`config.mk`:
```
export PLATFORM = asap7
export DESIGN_NAME = uart_rx_frame_ctrl
export DESIGN_NICKNAME = d
export VERILOG_FILES = /design/src/rtl/uart_rx_frame_ctrl.sv
export SDC_FILE = /design/constraint.sdc
export NUM_CORES = 1
export LEC_CHECK = 0
export BUFFER_PORTS_ARGS = -buffer_cell BUFx4_ASAP7_75t_R
export CAP_MARGIN = 30
export CORE_AREA = 1.5 1.5 20.3 20.5
export CORNER = BC
export DETAILED_ROUTE_END_ITERATION = 7
export DIE_AREA = 0 0 21.8 22
export SYNTH_ARGS = -nofsm -noshare
export SYNTH_HDL_FRONTEND = slang
export SYNTH_SLANG_ARGS = --single-unit
```
`constraint.sdc`:
```
# times in ps, capacitances in fF
create_clock -name CLK -period 340 [get_ports CLK]
set_input_delay 68 -clock CLK [delete_from_list [all_inputs] [get_ports CLK]]
set_output_delay 68 -clock CLK [all_outputs]
set_load 2 [all_outputs]
```
`src/rtl/uart_rx_frame_ctrl.sv`:
```
// UART receive frame controller: parses [HDR][LEN][PAYLOAD][CHK] byte streams,
// buffers the payload and holds each good frame until the consumer accepts it.
module uart_rx_frame_ctrl #(
  parameter logic [7:0] HDR_BYTE    = 8'hAA,
  parameter int         MAX_LEN     = 16,
  parameter int         TIMEOUT_CYC = 50000
) (
  input  logic       CLK,
  input  logic       RSTn,
  input  logic       RX_Done_Sig,
  input  logic [7:0] RX_Data,
  output logic       RX_En_Sig,
  output logic       Frm_Valid,
  input  logic       Frm_Ready,
  output logic [4:0] Frm_Len,
  input  logic [3:0] Frm_Rd_Addr,
  output logic [7:0] Frm_Rd_Data,
  output logic       Err_Chk,
  output logic       Err_Len,
  output logic       Err_Tmo,
  output logic       Err_Ovf
);

  localparam int CNT_W = (TIMEOUT_CYC > 1) ? $clog2(TIMEOUT_CYC) : 1;

  typedef enum logic [2:0] {IDLE, LEN, PAYLOAD, CHK, HOLD} state_t;

  state_t             state_reg, state_next;
  logic [4:0]         len_reg, len_next;
  logic [7:0]         sum_reg, sum_next;
  logic [3:0]         idx_reg, idx_next;
  logic [CNT_W-1:0]   cnt_reg, cnt_next;
  logic               en_reg, en_next;
  logic               err_chk_reg, err_chk_next;
  logic               err_len_reg, err_len_next;
  logic               err_tmo_reg, err_tmo_next;
  logic               err_ovf_reg, err_ovf_next;
  logic               buf_we;
  logic               in_frame;
  logic [7:0]         buf_reg [MAX_LEN];

  always_ff @(posedge CLK or negedge RSTn) begin
    if (!RSTn) begin
      state_reg   <= IDLE;
      len_reg     <= '0;
      sum_reg     <= '0;
      idx_reg     <= '0;
      cnt_reg     <= '0;
      en_reg      <= 1'b0;
      err_chk_reg <= 1'b0;
      err_len_reg <= 1'b0;
      err_tmo_reg <= 1'b0;
      err_ovf_reg <= 1'b0;
    end else begin
      state_reg   <= state_next;
      len_reg     <= len_next;
      sum_reg     <= sum_next;
      idx_reg     <= idx_next;
      cnt_reg     <= cnt_next;
      en_reg      <= en_next;
      err_chk_reg <= err_chk_next;
      err_len_reg <= err_len_next;
      err_tmo_reg <= err_tmo_next;
      err_ovf_reg <= err_ovf_next;
    end
  end

  // One register per payload slot so the whole buffer clears on reset.
  genvar gi;
  generate
    for (gi = 0; gi < MAX_LEN; gi++) begin : g_buf
      always_ff @(posedge CLK or negedge RSTn) begin
        if (!RSTn)
          buf_reg[gi] <= 8'h00;
        else if (buf_we && (idx_reg == 4'(gi)))
          buf_reg[gi] <= RX_Data;
      end
    end
  endgenerate

  assign in_frame = (state_reg == LEN) || (state_reg == PAYLOAD) || (state_reg == CHK);

  always_comb begin
    state_next   = state_reg;
    len_next     = len_reg;
    sum_next     = sum_reg;
    idx_next     = idx_reg;
    cnt_next     = '0;
    err_chk_next = 1'b0;
    err_len_next = 1'b0;
    err_tmo_next = 1'b0;
    err_ovf_next = 1'b0;
    buf_we       = 1'b0;

    case (state_reg)
      IDLE: begin
        if (RX_Done_Sig && (RX_Data == HDR_BYTE))
          state_next = LEN;
      end
      LEN: begin
        if (RX_Done_Sig) begin
          if ((RX_Data != 8'h00) && (RX_Data <= 8'(MAX_LEN))) begin
            len_next   = RX_Data[4:0];
            sum_next   = RX_Data;
            idx_next   = '0;
            state_next = PAYLOAD;
          end else begin
            err_len_next = 1'b1;
            state_next   = IDLE;
          end
        end
      end
      PAYLOAD: begin
        if (RX_Done_Sig) begin
          buf_we   = 1'b1;
          sum_next = sum_reg + RX_Data;
          if ({1'b0, idx_reg} == (len_reg - 5'd1))
            state_next = CHK;
          else
            idx_next = idx_reg + 4'd1;
        end
      end
      CHK: begin
        if (RX_Done_Sig) begin
          if (RX_Data == sum_reg) begin
            state_next = HOLD;
          end else begin
            err_chk_next = 1'b1;
            state_next   = IDLE;
          end
        end
      end
      HOLD: begin
        // A byte arriving while held is lost even if the frame is accepted now.
        if (RX_Done_Sig)
          err_ovf_next = 1'b1;
        if (Frm_Ready)
          state_next = IDLE;
      end
      default: state_next = IDLE;
    endcase

    // A byte landing in the expiry cycle keeps the frame alive.
    if (in_frame && !RX_Done_Sig) begin
      if (cnt_reg == CNT_W'(TIMEOUT_CYC - 1)) begin
        err_tmo_next = 1'b1;
        state_next   = IDLE;
      end else begin
        cnt_next = cnt_reg + 1'b1;
      end
    end

    en_next = (state_next != HOLD);
  end

  assign RX_En_Sig   = en_reg;
  assign Frm_Valid   = (state_reg == HOLD);
  assign Frm_Len     = len_reg;
  assign Frm_Rd_Data = ({1'b0, Frm_Rd_Addr} < len_reg) ? buf_reg[Frm_Rd_Addr] : 8'h00;
  assign Err_Chk     = err_chk_reg;
  assign Err_Len     = err_len_reg;
  assign Err_Tmo     = err_tmo_reg;
  assign Err_Ovf     = err_ovf_reg;

endmodule
```
==> impl.org, run 1 <==
** Floorplan
- The die is 22 um tall.
- Initial core utilization :: 0.400
- Number of top-level pins :: 35
- DIE AREA :: 480 um^2
- Width of the die :: 21.8 um
- The core region is 349 um^2.
- Site row count :: 69

** Worst setup path
- The cell that appears most often on the critical path is MAJx2_ASAP7_75t_R.
- The largest single stage delay on the critical path is 50 ps.
- Largest delay share family, worst path :: adder cells
- Start point of the critical path :: Frm_Len[0]
- Crit path required time :: 272 ps
- Worst endpoint data arrival time :: 259 ps
- Ordered list of cells on the worst path :: OR2x2, MAJx2, MAJx2, MAJx2, NAND2x2, OA21x2, BUFx4
- Critical-path cell with the highest stage delay :: DFFASRHQNx1_ASAP7_75t_R
- Launch point of the worst reg-to-reg path :: state_reg[1]
- Worst Path Max Fanout :: 8
- Endpoint class of the critical path :: primary output
- The number of buffers and inverters on the critical path is 1.
- STA classifies the critical path startpoint as a register.
- By startpoint and endpoint, the worst setup path is classified as register to primary output.

** Synth
- Sequential fraction of the synthesis area :: 0.458
- For this run, asynchronously set or reset flops after synthesis account for 1.00.
- The number of different library cells used by synthesis comes to 46.
- Synth top area share :: 0.458
- Cell area after technology mapping :: 140 um^2
- In the synthesized netlist the dominant register cell turns out to be DFFASRHQNx1_ASAP7_75t_R.
- Register bit count reported by yosys :: 169
- The compound-cell area share of the yosys netlist is 0.186.
- Simple-Gate Fraction of Synth Area :: 0.248
- Of the total synthesized cell area, the portion taken by XOR and XNOR cells is 0.0163.
- Largest area contributor in the netlist :: DFFASRHQNx1_ASAP7_75t_R
- Average instance area after synthesis :: 0.138 um^2
- Instance count of the mapped netlist :: 1,012
- Combinational family with the most area after synthesis :: simple AND/OR/NAND/NOR gates
- Cell types occupying the most area after synthesis :: DFFASRHQNx1_ASAP7_75t_R, NAND2x1_ASAP7_75t_R, AO21x1_ASAP7_75t_R
- Most numerous cell types in the synthesized netlist :: DFFASRHQNx1_ASAP7_75t_R, NAND2x1_ASAP7_75t_R, INVx1_ASAP7_75t_R, AO21x1_ASAP7_75t_R, NOR2x1_ASAP7_75t_R
- Of the total synthesized cell area, the portion taken by full adders, half adders and majority gates is 0.0119.
- Number of warnings reported in the yosys synthesis log :: 1
- By instance count, the leading cell after synthesis is DFFASRHQNx1_ASAP7_75t_R.

** Timing
- Across the routed clock network, the largest skew measured is 4.56 ps.
- The number of hold violations in the final report came to 0.
- Post-layout minimum cycle time :: 327 ps
- Final cycle utilization of the critical path :: 0.961
- The tightest hold path in the finished design has a slack of 15.0 ps.
- Timing would allow up to 3060 MHz.
- Headroom to the max-slew limit :: 0.463
- Unrepaired setup endpoints after global routing :: false
- At the pin with the least slew margin, the transition time is 172 ps.
- Setup violators final :: 0
- Setup total negative slack on the finished layout was measured at 0 ps.
- Max-slew violations :: 0

** Global routing
- Pin count of the biggest net entering global routing :: 64
- Global-route wire length before repair :: 4.75 mm
- Total global routing overflow :: 0
- Number of global-route vias before repair :: 8,362
- In the global route stage, overall resource usage came out at 0.0788.

** Layout
- Number of diodes :: 0
- The area growth from synthesis to layout is 12.3%.
- Net count, final :: 1,200
- Once layout is complete, the utilization of the core stands at 0.450.
- The filler cells instantiated in the layout total 1,768.
- FF+latch area :: 64.1 um^2
- In the final layout, the share of cells above drive strength 1 is 0.237.
- Max FFs per register :: 128
- Summing all multi-input logic gate instances after layout gives 64.7 um^2.
- Fin cells :: 1,332

** Clocking
- Clk pin slew, worst setup/hold paths :: 14 ps
- TritonCTS built the clock tree.
- The tree built by TritonCTS fans out to 169 sinks.
- Number of buffers inserted during clock tree synthesis :: 17
- Buffer depth of the longest clock path :: 2
- Clock latency on the worst-skew pair, taken at its later pin, is 65 ps.
- Cell at the root of the clock tree :: BUFx4_ASAP7_75t_R
- H-tree Lvls :: 4

** Route
- In this run the remaining antenna-violating nets after routing total 0.
- Initial DRT Pass Iterations :: 3
- Via density per instance :: 7.25
- After the first detailed-routing iteration, the DRC count stood at 170.
- After detailed routing, the average wire length per cell comes to 2.35 um.
- Total number of vias :: 9,660
- Summed over all layers, the routed wires come to 3.13 mm.
- After detailed routing, the number of remaining DRC violations is 0.

** Outcome
- The run finished with clean final reports.

** Pwr
- Int Pwr :: 1.19 mW
- Of the total power, the share spent switching nets is 0.327.
- For this design the static power due to leakage is 83.4 nW.
- Clock share of power :: 0.381
- Overall Power :: 1.77 mW
- The share of total power dissipated in combinational logic is 0.199.
- For this design the ratio of total power to cell area is 11,300 nW/um^2.
- Portion of total power attributed to sequential cells :: 0.420
- Power spent charging and discharging nets :: 578 uW
- Maximum resistive drop on vdd :: 4.45 mV

** Place
- Number of cells after detailed placement :: 1,298
- Routability-driven placement finished with a final weighted congestion of 0.577.
- Buffers placed on the I/O ports in this run total 34.
- HPWL after detailed placement :: 2.08 mm

** Flow run
- Across the run, the number of max-cap violations was 0.

** Min path
- In this run the worst hold path is classified as input port to async pin.
## cell type report
cell class	instances	area share
Tap cell	138	0.0256
Multi-Input combinational cell	655	0.412
Clock buffer	19	0.0241
Clock inverter	13	0.0137
Tie cell	169	0.0471
Timing Repair Buffer	60	0.0385
Sequential cell	169	0.408
Inverter	109	0.0307
## final timing paths
kind | end | slack, ps | cells after the start
min | buf_reg[2] | 15 | 1
max in group asynchronous | buf_reg[104] | 223 | 2
min reg2reg | buf_reg[15] | 48 | 2
min in group CLK | state_reg[2] | 25 | 3
max | Frm_Rd_Data[6] | 13 | 7
max reg2reg | buf_reg[103] | 75 | 6
## layer usage
| layer | up-vias | GRT usage | routed length [um] |
|---|---|---|---|
| M5 | 0 | 0.0137 | 37 |
| M1 | 3530 | - | - |
| M6 | 0 | 0 | 0 |
| M2 | 5646 | 0.205 | 1360 |
| M4 | 32 | 0.0211 | 256 |
| M7 | - | 0 | 0 |
| M3 | 452 | 0.147 | 1480 |
## power by group through the flow
| stage | logic (mW) | registers [mW] | clock network (mW) |
|---|---|---|---|
| after floorplan | 0.306 | 0.742 | 0 |
| after global placement | 0.347 | 0.758 | 0 |
| after detailed placement | 0.349 | 0.758 | 0 |
| after CTS | 0.350 | 0.744 | 0.681 |
| after global routing | 0.368 | 0.748 | 0.705 |
| final | 0.351 | 0.743 | 0.674 |
## timing repair
| action | 4_1_cts | 5_1_grt |
|---|---|---|
| hold buffers | 0 | 0 |
| setup buffers | 0 | 2 |
| endpoints found under the setup margin | 8 | 8 |
| gates resized for setup | 1 | 0 |
## through the flow
| step | worst slack (ps) | area [um^2] |
|---|---|---|
| 5_1_grt | 3.07 | 157 |
| 3_5_place_dp | 26.6 | 151 |
| 6_report | 13.2 | 157 |
| 3_3_place_gp | 25.8 | 151 |
| 4_1_cts | 4.89 | 157 |
| 2_1_floorplan | 58.2 | 147 |
## placed cells by master, fill, tap and decap left out, types with 19 or more instances in the layout
cell type / n
INVx1_ASAP7_75t_R: 108
AO21x1_ASAP7_75t_R: 106
OA21x2_ASAP7_75t_R: 51
TIEHIx1_ASAP7_75t_R: 169
BUFx4_ASAP7_75t_R: 35
DFFASRHQNx1_ASAP7_75t_R: 169
BUFx3_ASAP7_75t_R: 21
OA211x2_ASAP7_75t_R: 74
OR3x1_ASAP7_75t_R: 44
AND3x1_ASAP7_75t_R: 41
NOR2x1_ASAP7_75t_R: 98
AND2x2_ASAP7_75t_R: 19
NAND2x1_ASAP7_75t_R: 126
## cells by family after synthesis
| logic type | after synthesis |
|---|---|
| AOI/OAI and AO/OA | 253 |
| and+or+nand+nor | 377 |
| xor gates and xnor gates | 14 |
| DFF | 169 |
| buffers and inverters | 187 |
| adders and majority gates | 11 |
| other | 1 |
(Power assumes the default switching activity.)
==> run 2, diff against run 1 <==
--- a/config.mk
+++ b/config.mk
@@ -7,10 +7,12 @@
 export LEC_CHECK = 0
 export BUFFER_PORTS_ARGS = -buffer_cell BUFx4_ASAP7_75t_R
 export CAP_MARGIN = 30
-export CORE_AREA = 1.5 1.5 20.3 20.5
+export CORE_AREA = 1.5 1.5 16.9 17.1
 export CORNER = BC
 export DETAILED_ROUTE_END_ITERATION = 7
-export DIE_AREA = 0 0 21.8 22
+export DIE_AREA = 0 0 18.4 18.6
+export PLACE_DENSITY = 0.79
 export SYNTH_ARGS = -nofsm -noshare
 export SYNTH_HDL_FRONTEND = slang
 export SYNTH_SLANG_ARGS = --single-unit
+export TNS_END_PERCENT = 5
==> impl.org, run 2 (same netlist as run 1, synthesis figures left out) <==
** Timing
- Summed over all failing endpoints, the final setup total negative slack is 0 ps.
- Max-slew violations :: 0
- Final Hold Slack :: 13.1 ps
- Headroom to the max-slew limit :: 0.188
- Static timing analysis puts the maximum clock frequency at 3050 MHz.
- Unrepaired setup endpoints after global routing :: false
- In the finished design, the share of the clock period the worst path needs comes to 0.966.
- Number of hold-slack violations in the final timing report :: 0
- Slew at the pin closest to its max-slew limit :: 260 ps
- The worst path in the final design needs a cycle of 328 ps, including I/O delays and setup.
- Clock skew on the completed layout was measured at 4.70 ps.
- Setup violations remaining at the end of the flow were counted as 0.

** Clocking
- TritonCTS built the clock tree.
- Worst-Skew Late Latency :: 64 ps
- Cell at the root of the clock tree :: BUFx4_ASAP7_75t_R
- The clock tree synthesis step divided the H-tree into 4 levels.
- Gates resized during post-CTS repair numbered 0.
- Number of clock sinks seen by CTS :: 169
- Buffer depth of the longest clock path :: 2
- Number of buffers inserted during clock tree synthesis :: 17
- Clk pin slew, worst setup/hold paths :: 13 ps

** Worst setup path
- Buf/Inv on CP :: 1
- In this run the worst setup path begins at Frm_Len[0].
- Endpoint class of the critical path :: primary output
- Following the worst setup path forward leads to its endpoint at Frm_Rd_Data[5].
- Largest delay share family, worst path :: adder cells
- Data on the critical path is required at its endpoint by 272 ps.
- The slowest stage of the critical path belongs to the cell DFFASRHQNx1_ASAP7_75t_R.
- Launch point of the worst reg-to-reg path :: state_reg[1]
- The largest single stage delay on the critical path is 48 ps.
- Counting buffers and inverters, the worst setup path is 7 cells deep.
- Cell repeated most along the worst path :: MAJx2_ASAP7_75t_R
- Capture point of the worst reg-to-reg path :: buf_reg[57]
- Of all nets on the critical path, the largest fanout is 8.
- For flop-to-flop paths, the worst setup slack is 68 ps.
- Measured in cells, the most critical reg-to-reg path has a length of 6.
- At the worst endpoint, the arrival time is 260 ps.
- Startpoint types :: register
- Ordered list of cells on the worst path :: OR2x2, MAJx2, MAJx2, MAJx2, NAND2x1, OA21x2, BUFx4
- The setup path with the least slack is of type register to primary output.

** Route
- Drt initial violations :: 292
- For this block, the routed nets add up to 2.84 mm of wire.
- Detailed-route wire length per cell :: 2.18 um
- Via density per instance :: 7.40
- Initial DRT Pass Iterations :: 4
- The final route contains 9,654 vias.
- In the routed design, unresolved DRC markers number 0.
- Number of nets still failing antenna checks after routing :: 0

** Floorplan
- The initial utilization of the core area, before any placement, comes to 0.592.
- The die covers 342 um^2.
- Site row count :: 57
- The die is 18.6 um tall.
- The die is 18.4 um wide.
- During I/O placement, the number of pins put on the boundary was 35.
- Core ar. :: 236 um^2

** Min path
- The min-delay analysis places its worst path in the category input port to async pin.

** Layout
- Net count, final :: 1,198
- Fin cells :: 1,305
- Ratio of cells with drive above 1 in the final layout :: 0.234
- The register with the most flip-flops in the layout has 128 of them.
- Layout overhead on the synthesized area :: 11.2%
- Number of diodes :: 0
- Leaving out fill and tap cells, the most frequent cells in the layout are DFFASRHQNx1_ASAP7_75t_R, TIEHIx1_ASAP7_75t_R, NAND2x1_ASAP7_75t_R.
- After routing the design area is 155 um^2.

** Outcome
- Status :: completed

** Place
- Routability-driven placement finished with a final weighted congestion of 0.564.
- During placement, the flow inserted port buffers numbering 34.
- Instance area after placement :: 150 um^2
- After detailed placement, the design holds a cell count of 1,271.
- The HPWL after detailed placement is 1.92 mm.

** Pwr
- Overall Power :: 1.72 mW
- Maximum resistive drop on vdd :: 4.44 mV
- P per Cell Area :: 11,100 nW/um^2
- Leakage power :: 82.9 nW

** Flow run
- The tool flagged a number of max-cap violations equal to 0.

** Global routing
- The first global-routing pass estimated 4.50 mm of wire.
- The number of global-route vias before repair came to 8,533.
- In the global route stage, overall resource usage came out at 0.101.
- After global routing the overflow that remains totals 0.
- Pin count of the biggest net entering global routing :: 116
[run 2: power by group]
| part | internal [mW] | total [mW] | switching, mW |
|---|---|---|---|
| Sequential | 0.680 | 0.744 | 0.0644 |
| Clock | 0.308 | 0.630 | 0.321 |
| Combinational | 0.171 | 0.348 | 0.178 |
[run 2: metrics by stage]
step	setup slack, ps	utilization
6_report	11.7	0.659
5_1_grt	2.72	0.659
4_1_cts	0.599	0.658
3_5_place_dp	26.2	0.635
3_3_place_gp	26.9	0.635
2_1_floorplan	58.2	-
[run 2: per-layer routing]
layer,GRT usage,vias to the layer above,routed length [um]
M7,0,-,0
M6,0,0,0
M5,0.0199,0,49
M4,0.0230,55,341
M3,0.203,675,1420
M2,0.248,5399,1030
M1,-,3525,-
[run 2: worst min path at each step]
stage                start            to  slack, ps  cells after the start
6_report              RSTn  buf_reg[105]         13                      2
5_1_grt               RSTn  buf_reg[105]         10                      2
4_1_cts               RSTn  buf_reg[105]        0.4                      1
3_5_place_dp   buf_reg[27]   buf_reg[27]         48                      2
3_3_place_gp   buf_reg[15]   buf_reg[15]         48                      2
2_1_floorplan   sum_reg[5]    sum_reg[5]         46                      1
[run 2: timing repair]
| action | in CTS | in global routing |
|---|---|---|
| hold buffers | 0 | 1 |
| setup buffers | 0 | 2 |
| endpoints found under the hold margin | 0 | 5 |
| setup endpoints to repair | 0 | 8 |
[run 2: final cells by class]
type / count / area [um^2]
fillers: 1239 / 80.6
multi-input cells: 655 / 64.6
flip-flops and latches: 169 / 64.1
tie cells: 169 / 7.39
repair buffers: 58 / 5.85
inverters: 109 / 4.81
clock buffers: 17 / 3.37
well taps: 114 / 3.32
clock inverters: 14 / 2.01
==> run 3, diff against run 2 <==
--- a/config.mk
+++ b/config.mk
@@ -7,10 +7,10 @@
 export LEC_CHECK = 0
 export BUFFER_PORTS_ARGS = -buffer_cell BUFx4_ASAP7_75t_R
 export CAP_MARGIN = 30
-export CORE_AREA = 1.5 1.5 16.9 17.1
+export CORE_AREA = 1.5 1.5 19.3 15.1
 export CORNER = BC
 export DETAILED_ROUTE_END_ITERATION = 7
-export DIE_AREA = 0 0 18.4 18.6
+export DIE_AREA = 0 0 20.8 16.6
 export PLACE_DENSITY = 0.79
 export SYNTH_ARGS = -nofsm -noshare
 export SYNTH_HDL_FRONTEND = slang
==> impl.org, run 3 (same netlist as run 1, synthesis figures left out) <==
** Outcome
- The run finished with clean final reports.

** Worst setup path
- Endpoint class of the critical path :: primary output
- The cell that appears most often on the critical path is MAJx2_ASAP7_75t_R.
- The slowest stage of the critical path is the DFFASRHQNx1_ASAP7_75t_R cell.
- Data on the critical path is required at its endpoint by 272 ps.
- Grouping stages by cell kind, the critical path spends the most delay in adder cells.
- Capture point of the worst reg-to-reg path :: buf_reg[102]
- Launch point of the worst reg-to-reg path :: state_reg[1]
- Ordered list of cells on the worst path :: OR2x2, MAJx2, MAJx2, MAJx2, NAND2x2, OA21x2, BUFx4
- Worst reg2reg setup slack :: 56 ps
- Delay of the slowest cell on the worst path :: 52 ps
- Together, buffers and inverters on the worst path number 1.
- Startpoint types :: register
- The number of cells on the worst reg-to-reg path is 6.
- Data arrives at the worst endpoint at 260 ps.
- Of all nets on the critical path, the largest fanout is 8.
- The critical path in this run is classified as register to primary output.

** Place
- Before CTS, the worst setup slack after placement is 28.5 ps.
- At the end of routability-driven placement, the weighted congestion stood at 0.578.
- I/O Buffers :: 34
- The HPWL after detailed placement is 1.93 mm.
- Counting tap cells, the placed design contains a total of 1,252 instances.

** Pwr
- P per Cell Area :: 11,300 nW/um^2
- Of the total power, registers draw 0.420.
- Overall Power :: 1.75 mW
- Of the total power, the share spent switching nets is 0.326.
- Summed over all cells, the static leakage comes to 82.6 nW.
- Across the VDD grid, the largest voltage drop is 4.53 mV.
- Power spent charging and discharging nets :: 571 uW
- The share of total power dissipated in the clock network is 0.375.
- Part of the total power dissipated in combinational logic :: 0.205
- Cell internal power was estimated by the tool at 1.18 mW.

** Layout
- Ratio of cells with drive above 1 in the final layout :: 0.233
- After the flow finishes, the layout carries non-filler instances totaling 1,285.
- In the layout the commonest cells are DFFASRHQNx1_ASAP7_75t_R, TIEHIx1_ASAP7_75t_R, NAND2x1_ASAP7_75t_R.
- The register with the most flip-flops in the layout has 128 of them.
- 0 antenna diodes ended up in the layout.
- Net count, final :: 1,193
- The area growth from synthesis to layout is 10.8%.
- After filler insertion, the fill cell instance count of the layout stands at 1,210.
- Once layout is complete, the utilization of the core stands at 0.659.

** Timing
- After layout, the minimum clock period comes to 328 ps.
- Headroom to the max-slew limit :: 0.529
- Min setup slack post-route :: 11.9 ps
- Largest clock skew in the final design :: 5.36 ps
- Number of hold-slack violations in the final timing report :: 0
- Final cycle utilization of the critical path :: 0.965
- For this run, the top clock speed supported by timing is 3050 MHz.
- The final number of max-transition violations was 0.
- Setup violations remaining at the end of the flow were counted as 0.
- For the pin with the worst max-slew slack, the measured transition is 151 ps.
- Unrepaired setup endpoints after global routing :: false
- After routing, the total negative slack on setup checks comes to 0 ps.

** Global routing
- Pin count of the biggest net entering global routing :: 61
- Total global routing overflow :: 0
- For this run, the total global-route usage over all layers was measured as 0.101.
- The first global-routing pass estimated 4.50 mm of wire.
- Number of global-route vias before repair :: 8,411

** Route
- Uppermost routed layer :: M5
- WL M4 :: 403 um
- In the routed design, unresolved DRC markers number 0.
- Total number of vias :: 9,769
- Via density per instance :: 7.60
- Wires add up to 2.90 mm.
- Post-route M2 wirelength :: 1.10 mm
- Once detail routing completed, the nets flagged for antenna violations numbered 0.
- Dividing the detail-routed wire length by the instance count gives 2.26 um.
- Initial DRT Pass Iterations :: 4
- In this run, the number of DRC markers left after iteration 0 of detailed routing was 269.
- M3 wire length :: 1.34 mm

** Clocking
- TritonCTS clock tree :: built
- The number of clock buffers added by TritonCTS is 17.
- In this run the number of H-tree levels came out at 4.
- Clock-pin slew was measured on the worst setup and hold paths at 17 ps.
- Buffer depth of the longest clock path :: 2
- Number of clock sinks seen by CTS :: 169
- Cell at the root of the clock tree :: BUFx4_ASAP7_75t_R
- The later pin in the worst-skew pair is clocked with a latency of 66 ps.

** Floorplan
- Number of top-level pins :: 35
- The die covers 345 um^2.
- Initial core utilization :: 0.595
- Site row count :: 49
- Measured along the x axis, the die boundary spans 20.8 um.
- Core ar. :: 235 um^2
- The die is 16.6 um tall.

** Flow run
- Number of max-cap violations :: 0

** Min path
- The tightest min-delay check is of the input port to async pin type.
-- run 3: cell types whose count changed in the layout (fill, tap and decap cells not counted) --
| cell | previous run | this run |
|---|---|---|
| BUFx3_ASAP7_75t_R | 18 | 14 |
| INVx4_ASAP7_75t_R | 4 | 2 |
| NAND2x2_ASAP7_75t_R | 1 | 2 |
| INVx5_ASAP7_75t_R | 6 | 8 |
| INVx3_ASAP7_75t_R | 2 | 1 |
| NAND2x1_ASAP7_75t_R | 127 | 126 |
| BUFx12_ASAP7_75t_R | 0 | 1 |
-- run 3: layout make-up --
| type | instances | area, um^2 | share of cell area |
|---|---|---|---|
| Timing Repair Buffer | 53 | 5.42 | 0.0350 |
| Multi-Input combinational cell | 655 | 64.7 | 0.418 |
| Inverter | 109 | 4.81 | 0.0311 |
| Clock inverter | 13 | 1.97 | 0.0127 |
| Tap cell | 98 | 2.86 | 0.0185 |
| Sequential cell | 169 | 64.1 | 0.414 |
| Clock buffer | 19 | 3.67 | 0.0237 |
| Tie cell | 169 | 7.39 | 0.0477 |
-- run 3: how the worst max path moves through the flow --
stage | from | end | slack, ps | depth (start not counted)
5_1_grt | Frm_Len[0] | Frm_Rd_Data[2] | 5 | 7
6_report | Frm_Len[0] | Frm_Rd_Data[2] | 12 | 7
4_1_cts | Frm_Len[0] | Frm_Rd_Data[2] | 0.6 | 7
3_5_place_dp | Frm_Rd_Addr[0] | Frm_Rd_Data[2] | 28 | 8
2_1_floorplan | RX_Data[0] | sum_reg[5] | 58 | 11
3_3_place_gp | Frm_Rd_Addr[0] | Frm_Rd_Data[1] | 29 | 8
-- run 3: timing repair --
item | CTS | global route
setup endpoints to repair | 0 | 8
resized for setup | 0 | 1
setup buffers | 0 | 1
hold buffers | 0 | 0
-- run 3: metal layers --
metal  global-route usage  vias up
M5                 0.0201        0
M4                 0.0259       59
M1                      -     3517
M2                  0.267     5426
M6                      0        0
M7                      0        -
M3                  0.185      767
-- run 3: stage by stage --
step | area (um^2) | hold slack (ps)
global route | 155 | 11.3
CTS | 155 | 20.6
finish | 155 | 11.2
global placement | 149 | 47.6
floorplan | 147 | 45.9
detailed placement | 149 | 47.8
-- run 3: power groups by stage --
stage          logic [mW]  registers, mW  clock network (mW)
2_1_floorplan       0.306          0.742                   0
3_3_place_gp        0.351          0.750                   0
3_5_place_dp        0.355          0.750                   0
4_1_cts             0.357          0.737               0.658
5_1_grt             0.375          0.740               0.680
6_report            0.360          0.737               0.657
